### src/rtl/booth_radix4_multiplier.sv
// booth_radix4_multiplier
// Sequential radix-4 (modified Booth) integer multiplier. It retires two
// multiplier bits per clock and finishes in WIDTH/2+1 cycles. Each operation
// selects signed or unsigned operands. A start/busy/done handshake lets the
// block run back-to-back without a reset between operations.
//
// Ports:
//   clk          rising-edge clock
//   rst          asynchronous, active-low reset
//   start        operation request, sampled only while idle
//   signed_mode  1 = two's-complement operands, 0 = unsigned (sampled with start)
//   multiplicand M operand (sampled with start)
//   multiplier   Q operand (sampled with start)
//   busy         high while an operation is in progress
//   done         one-cycle pulse when product has just been updated
//   product      2*WIDTH-bit result of the last completed operation
module booth_radix4_multiplier #(
  parameter int WIDTH = 8
) (
  input  logic                 clk,
  input  logic                 rst,
  input  logic                 start,
  input  logic                 signed_mode,
  input  logic [WIDTH-1:0]     multiplicand,
  input  logic [WIDTH-1:0]     multiplier,
  output logic                 busy,
  output logic                 done,
  output logic [2*WIDTH-1:0]   product
);

  // Two extra bits let an unsigned all-ones operand stay positive. They also
  // make the recoding consume an even number of bits.
  localparam int N    = WIDTH + 2;
  localparam int ITER = N / 2;
  localparam int CW   = $clog2(ITER + 1);

  generate
    if ((WIDTH < 4) || ((WIDTH % 2) != 0)) begin : g_bad_width
      $error("booth_radix4_multiplier: WIDTH must be even and >= 4");
    end
  endgenerate

  typedef enum logic {IDLE, RUN} state_t;

  state_t          state, state_next;
  logic [N:0]      acc;
  logic [N-1:0]    q_reg;
  logic            q_m1;
  logic [N:0]      mx;
  logic [CW-1:0]   count;

  logic [N-1:0]    ext_m, ext_q;
  logic [N:0]      term, sum, acc_shift;
  logic [N-1:0]    q_shift;
  logic            last;

  assign ext_m = signed_mode ? {{2{multiplicand[WIDTH-1]}}, multiplicand}
                             : {2'b00, multiplicand};
  assign ext_q = signed_mode ? {{2{multiplier[WIDTH-1]}}, multiplier}
                             : {2'b00, multiplier};

  always_ff @(posedge clk or negedge rst) begin
    if (!rst) state <= IDLE;
    else      state <= state_next;
  end

  always_comb begin
    state_next = state;
    term       = '0;
    // Booth recoding of the overlapping triplet {Q[1],Q[0],q_m1}.
    case ({q_reg[1:0], q_m1})
      3'b001, 3'b010: term = mx;
      3'b011:         term = mx << 1;
      3'b100:         term = -(mx << 1);
      3'b101, 3'b110: term = -mx;
      default:        term = '0;
    endcase
    sum       = acc + term;
    // This is a 2-bit arithmetic shift of {S,Q,q_m1}. The sign of S is replicated into A.
    acc_shift = {sum[N], sum[N], sum[N:2]};
    q_shift   = {sum[1:0], q_reg[N-1:2]};
    last      = (count == CW'(ITER - 1));
    case (state)
      IDLE:    if (start) state_next = RUN;
      RUN:     if (last)  state_next = IDLE;
      default: state_next = IDLE;
    endcase
  end

  assign busy = (state == RUN);

  always_ff @(posedge clk or negedge rst) begin
    if (!rst) begin
      acc     <= '0;
      q_reg   <= '0;
      q_m1    <= 1'b0;
      mx      <= '0;
      count   <= '0;
      done    <= 1'b0;
      product <= '0;
    end else begin
      done <= 1'b0;
      case (state)
        IDLE: begin
          if (start) begin
            acc   <= '0;
            q_reg <= ext_q;
            q_m1  <= 1'b0;
            mx    <= {ext_m[N-1], ext_m};
            count <= '0;
          end
        end
        RUN: begin
          acc   <= acc_shift;
          q_reg <= q_shift;
          q_m1  <= q_reg[1];
          count <= count + CW'(1);
          // The final iteration also publishes the low 2*WIDTH bits of the shifted {A,Q}.
          if (last) begin
            product <= {acc_shift[WIDTH-3:0], q_shift};
            done    <= 1'b1;
          end
        end
        default: ;
      endcase
    end
  end

endmodule

### config.mk
export PLATFORM = asap7
export DESIGN_NAME = booth_radix4_multiplier
export DESIGN_NICKNAME = d
export VERILOG_FILES = /design/src/rtl/booth_radix4_multiplier.sv
export SDC_FILE = /design/constraint.sdc
export NUM_CORES = 1
export LEC_CHECK = 0
export ABC_AREA = 1
export BUFFER_PORTS_ARGS = -buffer_cell BUFx4_ASAP7_75t_R
export CAP_MARGIN = 20
export CORE_ASPECT_RATIO = 1.2
export CORE_UTILIZATION = 64
export CORNER = WC
export CTS_BUF_LIST = BUFx8_ASAP7_75t_R
export DETAILED_ROUTE_END_ITERATION = 6
export PLACE_DENSITY = 0.87
export REMOVE_ABC_BUFFERS = 1
export SLEW_MARGIN = 0
export SYNTH_ARGS = -nofsm -noshare
export SYNTH_HDL_FRONTEND = slang
export SYNTH_SLANG_ARGS = --single-unit
### constraint.sdc
# times in ps, capacitances in fF
create_clock -name clk -period 1375 [get_ports clk]
set_input_delay 137.5 -clock clk [delete_from_list [all_inputs] [get_ports clk]]
set_output_delay 137.5 -clock clk [all_outputs]
set_load 2 [all_outputs]
==> tab_implementation.tex, run 1 <==
\begin{tabular}{lr}
\hline
Metric & Value \\
\hline
\multicolumn{2}{l}{\textbf{Power}} \\
\quad Max IR drop VDD & 0.00158 V \\
\quad Total power density per cell area & 5070 nW/um2 \\
\quad Gate power share & 0.658 \\
\quad Int Pwr & 0.160 mW \\
\quad Clk pwr share & 0.085 \\
\quad Leak & 528 nW \\
\quad Seq pwr share & 0.257 \\
\quad Switching power as a share of total power & 0.457 \\
\quad Total net switching power & 0.135 mW \\
\multicolumn{2}{l}{\textbf{Worst setup path}} \\
\quad Instance count on the critical path & 10 \\
\quad Worst r2r src & q\_reg[1] \\
\quad Worst path max stage delay & 163 ps \\
\quad Setup crit end kind & register \\
\quad Largest driver fanout on the critical path & 10 \\
\quad Worst setup path category & reg2reg \\
\quad Cell Chain, Critical Path & NOR2x2 > OA21x2 > AO221x1 > FAx1 > FAx1 > OAI21x1 > AOI21x1 > AOI21x1 > XOR2x2 > OAI22x1 \\
\quad FF-to-FF setup slack & 704 ps \\
\quad Category of cells accounting for the largest share of critical-path delay & compound AO/OA/AOI/OAI gates \\
\quad Worst EP required & 1409 ps \\
\quad Arrival time at the worst endpoint & 705 ps \\
\quad Kind of start point of the critical path & register \\
\quad Destination of the worst register-to-register timing path & acc[5] \\
\quad Crit path buffers/inverters & 0 \\
\quad Standard cell with the maximum stage delay on the critical path & DFFASRHQNx1\_ASAP7\_75t\_R \\
\quad FF-to-FF path depth & 10 \\
\multicolumn{2}{l}{\textbf{Drt}} \\
\quad Iter 0 DRT Violations & 41 \\
\quad First drt pass iteration count & 4 \\
\quad Total length of routed M4 wires & 71 um \\
\quad Post-route antenna net violation count & 0 \\
\quad Routed len/inst & 1.62 um \\
\quad M2 Wirelength & 284 um \\
\quad Remaining routing DRC violations & 0 \\
\quad Via count of the routed design & 3408 \\
\quad Routed vias/inst & 6.45 \\
\quad Wire length on M3 & 470 um \\
\quad Total routed wirelength & 856 um \\
\multicolumn{2}{l}{\textbf{Floorplan}} \\
\quad Die Ht & 11.7 um \\
\quad Initial core utilization & 0.662 \\
\quad Die width & 10.1 um \\
\quad Area enclosed by the die boundary & 118 um2 \\
\quad IO Count & 38 \\
\quad Core area & 75.5 um2 \\
\quad Number of rows in the core area & 35 \\
\multicolumn{2}{l}{\textbf{Clock network}} \\
\quad Number of clock sinks & 50 \\
\quad Clock insertion delay at the later pin of the skew report & 70 ps \\
\quad Root buffer cell & BUFx8\_ASAP7\_75t\_R \\
\quad Clock tree from TritonCTS & done \\
\quad Maximum clock insertion buffer count & 2 \\
\quad Post CTS Setup Buffer Count & 0 \\
\quad H-tree depth & 2 \\
\quad Post-CTS Resized & 0 \\
\quad Clock buffer count from CTS & 5 \\
\quad Post-CTS Hold Buffers & 0 \\
\quad Clock input transition at the sequential cells of the worst setup and hold paths & 27 ps \\
\multicolumn{2}{l}{\textbf{STA}} \\
\quad Peak clock frequency supported by timing & 1490 MHz \\
\quad Post-layout minimum cycle time & 671 ps \\
\quad Relative slew slack & 0.293 \\
\quad Number of max-slew violations in the final report & 0 \\
\quad Final setup vio count & 0 \\
\quad Minimum setup slack in the final design & 704 ps \\
\quad Post-route fraction of the period consumed by the critical path & 0.488 \\
\quad RSZ-0062 raised after global routing & false \\
\quad Total Negative Setup Slacks & 0 ps \\
\quad Slew at the pin closest to its max-slew limit & 226 ps \\
\quad Final clock skew & 4.00 ps \\
\quad Final Hold Fails & 0 \\
\multicolumn{2}{l}{\textbf{Finish}} \\
\quad Final layout net count & 479 \\
\quad Number of flip-flops in the largest register & 16 \\
\quad Leading cell types in the layout, fill and taps excluded & INVx1\_ASAP7\_75t\_R (67), DFFASRHQNx1\_ASAP7\_75t\_R (50), TIEHIx1\_ASAP7\_75t\_R (50) \\
\quad Fillers & 393 \\
\quad Layout area overhead & 16.5\% \\
\quad Commonest non-fill, non-tap cell in the layout & INVx1\_ASAP7\_75t\_R \\
\quad Fraction of layout cells with a size suffix above 1 & 0.212 \\
\quad Diode count & 0 \\
\quad Finished Core Util & 0.770 \\
\multicolumn{2}{l}{\textbf{Logic synthesis}} \\
\quad Number of warnings printed during yosys synthesis & 1 \\
\quad Post-synth cell types & 31 \\
\quad Flip-flop and latch count after synthesis & 50 \\
\quad Cell area after synthesis & 50.0 um2 \\
\quad Cell count after synthesis & 377 \\
\quad Syn Area/Cell & 0.133 um2 \\
\quad Post-synthesis sequential area ratio & 0.379 \\
\multicolumn{2}{l}{\textbf{Placed design}} \\
\quad Port bufs & 37 \\
\quad Worst setup timing slack at the placement stage & 705 ps \\
\quad Placer congestion estimate & 0.541 \\
\quad Placed wire-length estimate & 672 um \\
\multicolumn{2}{l}{\textbf{GRT}} \\
\quad Global-route wire length before repair & 1.44 mm \\
\quad Pin count of the biggest net entering global routing & 51 \\
\quad Global-route usage over all layers & 0.0936 \\
\quad Remaining global-route overflow & 0 \\
\quad Vias in the first global route & 3272 \\
\multicolumn{2}{l}{\textbf{Worst hold path}} \\
\quad Min-delay worst type & in2async \\
\multicolumn{2}{l}{\textbf{Job}} \\
\quad Max cap viols & 0 \\
\multicolumn{2}{l}{\textbf{Run status}} \\
\quad Result of the run & complete, no violations \\
\hline
\end{tabular}
-- synthesized netlist by cell type --
cell / count / area share
INVx1_ASAP7_75t_R: 67 / 0.059
DFFASRHQNx1_ASAP7_75t_R: 50 / 0.38
NAND2x1_ASAP7_75t_R: 34 / 0.060
AO21x1_ASAP7_75t_R: 30 / 0.053
NOR2x1_ASAP7_75t_R: 30 / 0.053
OAI21x1_ASAP7_75t_R: 24 / 0.056
AOI21x1_ASAP7_75t_R: 23 / 0.054
XOR2x2_ASAP7_75t_R: 14 / 0.045
AND3x1_ASAP7_75t_R: 13 / 0.023
BUFx2_ASAP7_75t_R: 12 / 0.018
AO22x1_ASAP7_75t_R: 11 / 0.029
AND2x2_ASAP7_75t_R: 9 / 0.016
NAND3x1_ASAP7_75t_R: 9 / 0.029
OAI22x1_ASAP7_75t_R: 7 / 0.020
NAND2x2_ASAP7_75t_R: 6 / 0.018
INVx2_ASAP7_75t_R: 5 / 0.0058
NOR2x2_ASAP7_75t_R: 5 / 0.015
OA21x2_ASAP7_75t_R: 5 / 0.010
BUFx3_ASAP7_75t_R: 3 / 0.0053
NOR3x1_ASAP7_75t_R: 3 / 0.0096
OR3x1_ASAP7_75t_R: 3 / 0.0053
AO221x1_ASAP7_75t_R: 2 / 0.0058
AO32x1_ASAP7_75t_R: 2 / 0.0047
FAx1_ASAP7_75t_R: 2 / 0.0082
OR2x2_ASAP7_75t_R: 2 / 0.0035
AND2x4_ASAP7_75t_R: 1 / 0.0029
AOI22x1_ASAP7_75t_R: 1 / 0.0029
BUFx6f_ASAP7_75t_R: 1 / 0.0029
MAJx2_ASAP7_75t_R: 1 / 0.0026
NAND3x2_ASAP7_75t_R: 1 / 0.0058
TIEHIx1_ASAP7_75t_R: 1 / 0.00088
-- through the flow --
| stage | hold WS [ps] | power (mW) | instances | cell area (um2) |
|---|---|---|---|---|
| final | 91.0 | 0.295 | 528 | 58.2 |
| after CTS | 103 | 0.296 | 528 | 58.2 |
| after detailed placement | 103 | 0.271 | 520 | 56.9 |
| after floorplan | 96.8 | 0.243 | 410 | 50.8 |
| after global routing | 107 | 0.307 | 528 | 58.2 |
| after global placement | 102 | 0.268 | 520 | 56.9 |
-- how the worst max path moves through the flow --
stage	start	to	slack, ps
3_3_place_gp	q_reg[1]	acc[5]	713
3_5_place_dp	q_reg[1]	acc[5]	705
5_1_grt	q_reg[1]	acc[5]	683
6_report	q_reg[1]	acc[5]	704
4_1_cts	q_reg[1]	acc[5]	704
2_1_floorplan	busy	product[14]	701
-- power by group through the flow --
| stage | combinational [mW] | sequential [mW] | clock, mW |
|---|---|---|---|
| after floorplan | 0.168 | 0.0756 | 0 |
| after global placement | 0.192 | 0.0761 | 0 |
| after detailed placement | 0.194 | 0.0766 | 0 |
| after CTS | 0.195 | 0.0759 | 0.0251 |
| after global routing | 0.204 | 0.0771 | 0.0261 |
| final | 0.194 | 0.0758 | 0.0251 |
-- cells by family (layout without fill, tap and decap cells) --
group | Yosys count | in the layout | share of synthesized area
buf+inv | 88 | 120 | 0.0902
other cells | 1 | 50 | 0.000875
simple gates | 116 | 116 | 0.239
flops | 50 | 50 | 0.379
compound gates | 105 | 105 | 0.235
xor+xnor | 14 | 14 | 0.0449
fa+ha+maj | 3 | 3 | 0.0108
-- area by class of cell --
class / instances / area, um2 / share of cell area
clock inverter: 1 / 0.102 / 0.00175
tap: 70 / 2.04 / 0.0351
inverter: 72 / 3.22 / 0.0554
timing repair buffer: 40 / 3.99 / 0.0687
sequential: 50 / 19.0 / 0.326
multi-input combinational: 238 / 26.5 / 0.455
clock buffer: 7 / 1.22 / 0.0210
tie: 50 / 2.19 / 0.0376
-- per-layer routing --
layer  part of all wire  global-route usage  vias up
M7                    0                   0        -
M6                    0                   0        0
M5                0.035              0.0260        0
M4                0.083              0.0190       32
M3                 0.55               0.215      173
M2                 0.33               0.191     1895
M1                    -                   -     1308
No activity file was read; power rests on OpenSTA's default activity.
==> inputs of run 2 (changes only) <==
Settings changed: CORE_UTILIZATION 64 to 61, PLACE_DENSITY 0.87 to 0.83.
Clock period 1375 ps to 619 ps, I/O delays scaled along.
==> tab_implementation.tex, run 2 (synthesis gave the netlist of run 1 again) <==
\begin{tabular}{lr}
\hline
Metric & Value \\
\hline
\multicolumn{2}{l}{\textbf{STA}} \\
\quad Final-layout worst hold slack & 21.3 ps (was 91.0 ps) \\
\quad Final clock skew & 3.98 ps (was 4.00 ps) \\
\quad Number of max-slew violations in the final report & 0 (unchanged) \\
\quad Slew at the pin closest to its max-slew limit & 214 ps (was 226 ps) \\
\quad Relative slew slack & 0.330 (was 0.293) \\
\quad RSZ-0062 raised after global routing & false (unchanged) \\
\quad Total Negative Setup Slacks & 0 ps (unchanged) \\
\quad Final setup vio count & 0 (unchanged) \\
\quad Post-layout minimum cycle time & 599 ps (was 671 ps) \\
\quad Post-route fraction of the period consumed by the critical path & 0.967 (was 0.488) \\
\quad Peak clock frequency supported by timing & 1670 MHz (was 1490 MHz) \\
\quad Final Hold Fails & 0 (unchanged) \\
\multicolumn{2}{l}{\textbf{Drt}} \\
\quad Routed len/inst & 1.59 um (was 1.62 um) \\
\quad Remaining routing DRC violations & 0 (unchanged) \\
\quad Total routed wirelength & 861 um (was 856 um) \\
\quad Routed vias/inst & 6.21 (was 6.45) \\
\quad First drt pass iteration count & 3 (was 4) \\
\quad Post-route antenna net violation count & 0 (unchanged) \\
\quad Iter 0 DRT Violations & 92 (was 41) \\
\quad Via count of the routed design & 3368 (was 3408) \\
\multicolumn{2}{l}{\textbf{Clock network}} \\
\quad Clock insertion delay at the later pin of the skew report & 69 ps (was 70 ps) \\
\quad Clock buffer count from CTS & 5 (unchanged) \\
\quad Number of clock sinks & 50 (unchanged) \\
\quad Root buffer cell & BUFx8\_ASAP7\_75t\_R (unchanged) \\
\quad Post-CTS Hold Buffers & 0 (unchanged) \\
\quad Clock tree from TritonCTS & done (unchanged) \\
\quad Maximum clock insertion buffer count & 2 (unchanged) \\
\quad H-tree depth & 2 (unchanged) \\
\quad Post CTS Setup Buffer Count & 0 (unchanged) \\
\quad Post-CTS Resized & 0 (unchanged) \\
\quad Clock input transition at the sequential cells of the worst setup and hold paths & 27 ps (about the same) \\
\multicolumn{2}{l}{\textbf{GRT}} \\
\quad Vias in the first global route & 3227 (was 3272) \\
\quad Remaining global-route overflow & 0 (unchanged) \\
\quad Global-route usage over all layers & 0.0888 (was 0.0936) \\
\quad Global-route wire length before repair & 1.44 mm (about the same) \\
\quad Pin count of the biggest net entering global routing & 51 (unchanged) \\
\multicolumn{2}{l}{\textbf{Power}} \\
\quad Leak & 537 nW (was 528 nW) \\
\quad Switching power as a share of total power & 0.459 (was 0.457) \\
\quad Clk pwr share & 0.070 (was 0.085) \\
\quad Int Pwr & 0.355 mW (was 0.160 mW) \\
\quad Total power density per cell area & 11100 nW/um2 (was 5070 nW/um2) \\
\quad Gate power share & 0.680 (was 0.658) \\
\quad Total net switching power & 0.301 mW (was 0.135 mW) \\
\quad Seq pwr share & 0.250 (was 0.257) \\
\quad Max IR drop VDD & 0.00347 V (was 0.00158 V) \\
\multicolumn{2}{l}{\textbf{Floorplan}} \\
\quad Initial core utilization & 0.626 (was 0.662) \\
\quad IO Count & 38 (unchanged) \\
\quad Area enclosed by the die boundary & 122 um2 (was 118 um2) \\
\quad Die Ht & 11.9 um (was 11.7 um) \\
\quad Number of rows in the core area & 36 (was 35) \\
\quad Die width & 10.3 um (was 10.1 um) \\
\quad Core area & 79.8 um2 (was 75.5 um2) \\
\multicolumn{2}{l}{\textbf{Worst setup path}} \\
\quad Largest driver fanout on the critical path & 4 (was 10) \\
\quad Cell Chain, Critical Path & XOR2x2 > NAND2x2 > INVx1 > AO221x1 > FAx1 > FAx1 > OAI21x1 > AOI21x1 > XOR2x2 > NAND2x1 > OA21x2 (was NOR2x2 > OA21x2 > AO221x1 > FAx1 > FAx1 > OAI21x1 > AOI21x1 > AOI21x1 > XOR2x2 > OAI22x1) \\
\quad Standard cell with the maximum stage delay on the critical path & DFFASRHQNx1\_ASAP7\_75t\_R (unchanged) \\
\quad Setup crit end kind & register (unchanged) \\
\quad Worst setup path category & reg2reg (unchanged) \\
\quad Worst EP required & 660 ps (was 1409 ps) \\
\quad Arrival time at the worst endpoint & 640 ps (was 705 ps) \\
\quad Kind of start point of the critical path & register (unchanged) \\
\quad Worst path max stage delay & 117 ps (was 163 ps) \\
\quad Crit path buffers/inverters & 1 (was 0) \\
\quad Category of cells accounting for the largest share of critical-path delay & compound AO/OA/AOI/OAI gates (unchanged) \\
\multicolumn{2}{l}{\textbf{Run status}} \\
\quad Result of the run & complete, no violations (unchanged) \\
\multicolumn{2}{l}{\textbf{Finish}} \\
\quad Diode count & 0 (unchanged) \\
\quad Number of flip-flops in the largest register & 16 (unchanged) \\
\quad Final layout net count & 492 (was 479) \\
\quad Post-Layout Inst Area & 58.9 um2 (was 58.2 um2) \\
\quad Layout area overhead & 17.8\% (was 16.5\%) \\
\quad Fraction of layout cells with a size suffix above 1 & 0.230 (was 0.212) \\
\quad Finished Core Util & 0.738 (was 0.770) \\
\quad Fillers & 448 (was 393) \\
\quad Commonest non-fill, non-tap cell in the layout & INVx1\_ASAP7\_75t\_R (unchanged) \\
\quad Leading cell types in the layout, fill and taps excluded & INVx1\_ASAP7\_75t\_R (68), DFFASRHQNx1\_ASAP7\_75t\_R (50), TIEHIx1\_ASAP7\_75t\_R (50) (was INVx1\_ASAP7\_75t\_R (67), DFFASRHQNx1\_ASAP7\_75t\_R (50), TIEHIx1\_ASAP7\_75t\_R (50)) \\
\multicolumn{2}{l}{\textbf{Placed design}} \\
\quad Port bufs & 37 (unchanged) \\
\quad Placed wire-length estimate & 683 um (was 672 um) \\
\quad Placer congestion estimate & 0.558 (was 0.541) \\
\quad Total placed instance area & 57.6 um2 (was 56.9 um2) \\
\multicolumn{2}{l}{\textbf{Worst hold path}} \\
\quad Min-delay worst type & in2async (unchanged) \\
\multicolumn{2}{l}{\textbf{Job}} \\
\quad Max cap viols & 0 (unchanged) \\
\hline
\end{tabular}
-- run 2: cell types whose count changed in the layout (fill, tap and decap cells not counted), sizes merged --
cell	delta
BUF	+11
INV	+1
-- run 2: path summary, 6_finish.rpt --
path / startpoint / end / slack (ps) / cells past startpoint
hold reg to reg: product[14] / product[14] / 102 / 3
max in group asynchronous: rst / product[3] / 542 / 1
setup reg to reg: q_m1 / product[13] / 20 / 11
hold / removal: rst / acc[9] / 21 / 1
min in group clk: signed_mode / mx[8] / 36 / 2
setup / recovery: q_m1 / product[13] / 20 / 11
-- run 2: metal layers --
metal  track usage  routed length [um]
M7               0                   0
M6               0                   0
M5          0.0234                  34
M4          0.0198                  77
M3           0.197                 455
M2           0.190                 293
-- run 2: power groups by stage --
| stage | registers, mW | logic, mW | clock network, mW |
|---|---|---|---|
| after CTS | 0.164 | 0.443 | 0.0464 |
| final | 0.164 | 0.446 | 0.0461 |
| after global placement | 0.165 | 0.436 | 0 |
| after detailed placement | 0.166 | 0.442 | 0 |
| after global routing | 0.166 | 0.469 | 0.0483 |
| after floorplan | 0.168 | 0.373 | 0 |
-- run 2: through the flow --
stage | setup slack (ps) | cells | power (mW)
final | 20.3 | 542 | 0.656
after CTS | 14.1 | 538 | 0.654
after global placement | 25.6 | 531 | 0.601
after detailed placement | 18.8 | 531 | 0.607
after global routing | 2.56 | 542 | 0.683
after floorplan | -55.2 | 410 | 0.540
-- run 2: worst register-to-register path: stages, from the launching register on --
cell and delay [ps]:
DFFASRHQNx1_ASAP7_75t_R 117, XOR2x2_ASAP7_75t_R 79, NAND2x2_ASAP7_75t_R 18, INVx1_ASAP7_75t_R 20, AO221x1_ASAP7_75t_R 49, FAx1_ASAP7_75t_R 45, FAx1_ASAP7_75t_R 63, OAI21x1_ASAP7_75t_R 40
AOI21x1_ASAP7_75t_R 35, XOR2x2_ASAP7_75t_R 52, NAND2x1_ASAP7_75t_R 17, OA21x2_ASAP7_75t_R 35
-- run 2: cell type report --
type	instances	area, um2	area share
Multi-Input combinational cell	238	26.5	0.449
Sequential cell	50	19.0	0.322
Timing Repair Buffer	53	4.94	0.0840
Inverter	72	3.22	0.0547
Tie cell	50	2.19	0.0371
Tap cell	72	2.10	0.0357
Clock buffer	5	0.875	0.0149
Clock inverter	2	0.131	0.00223
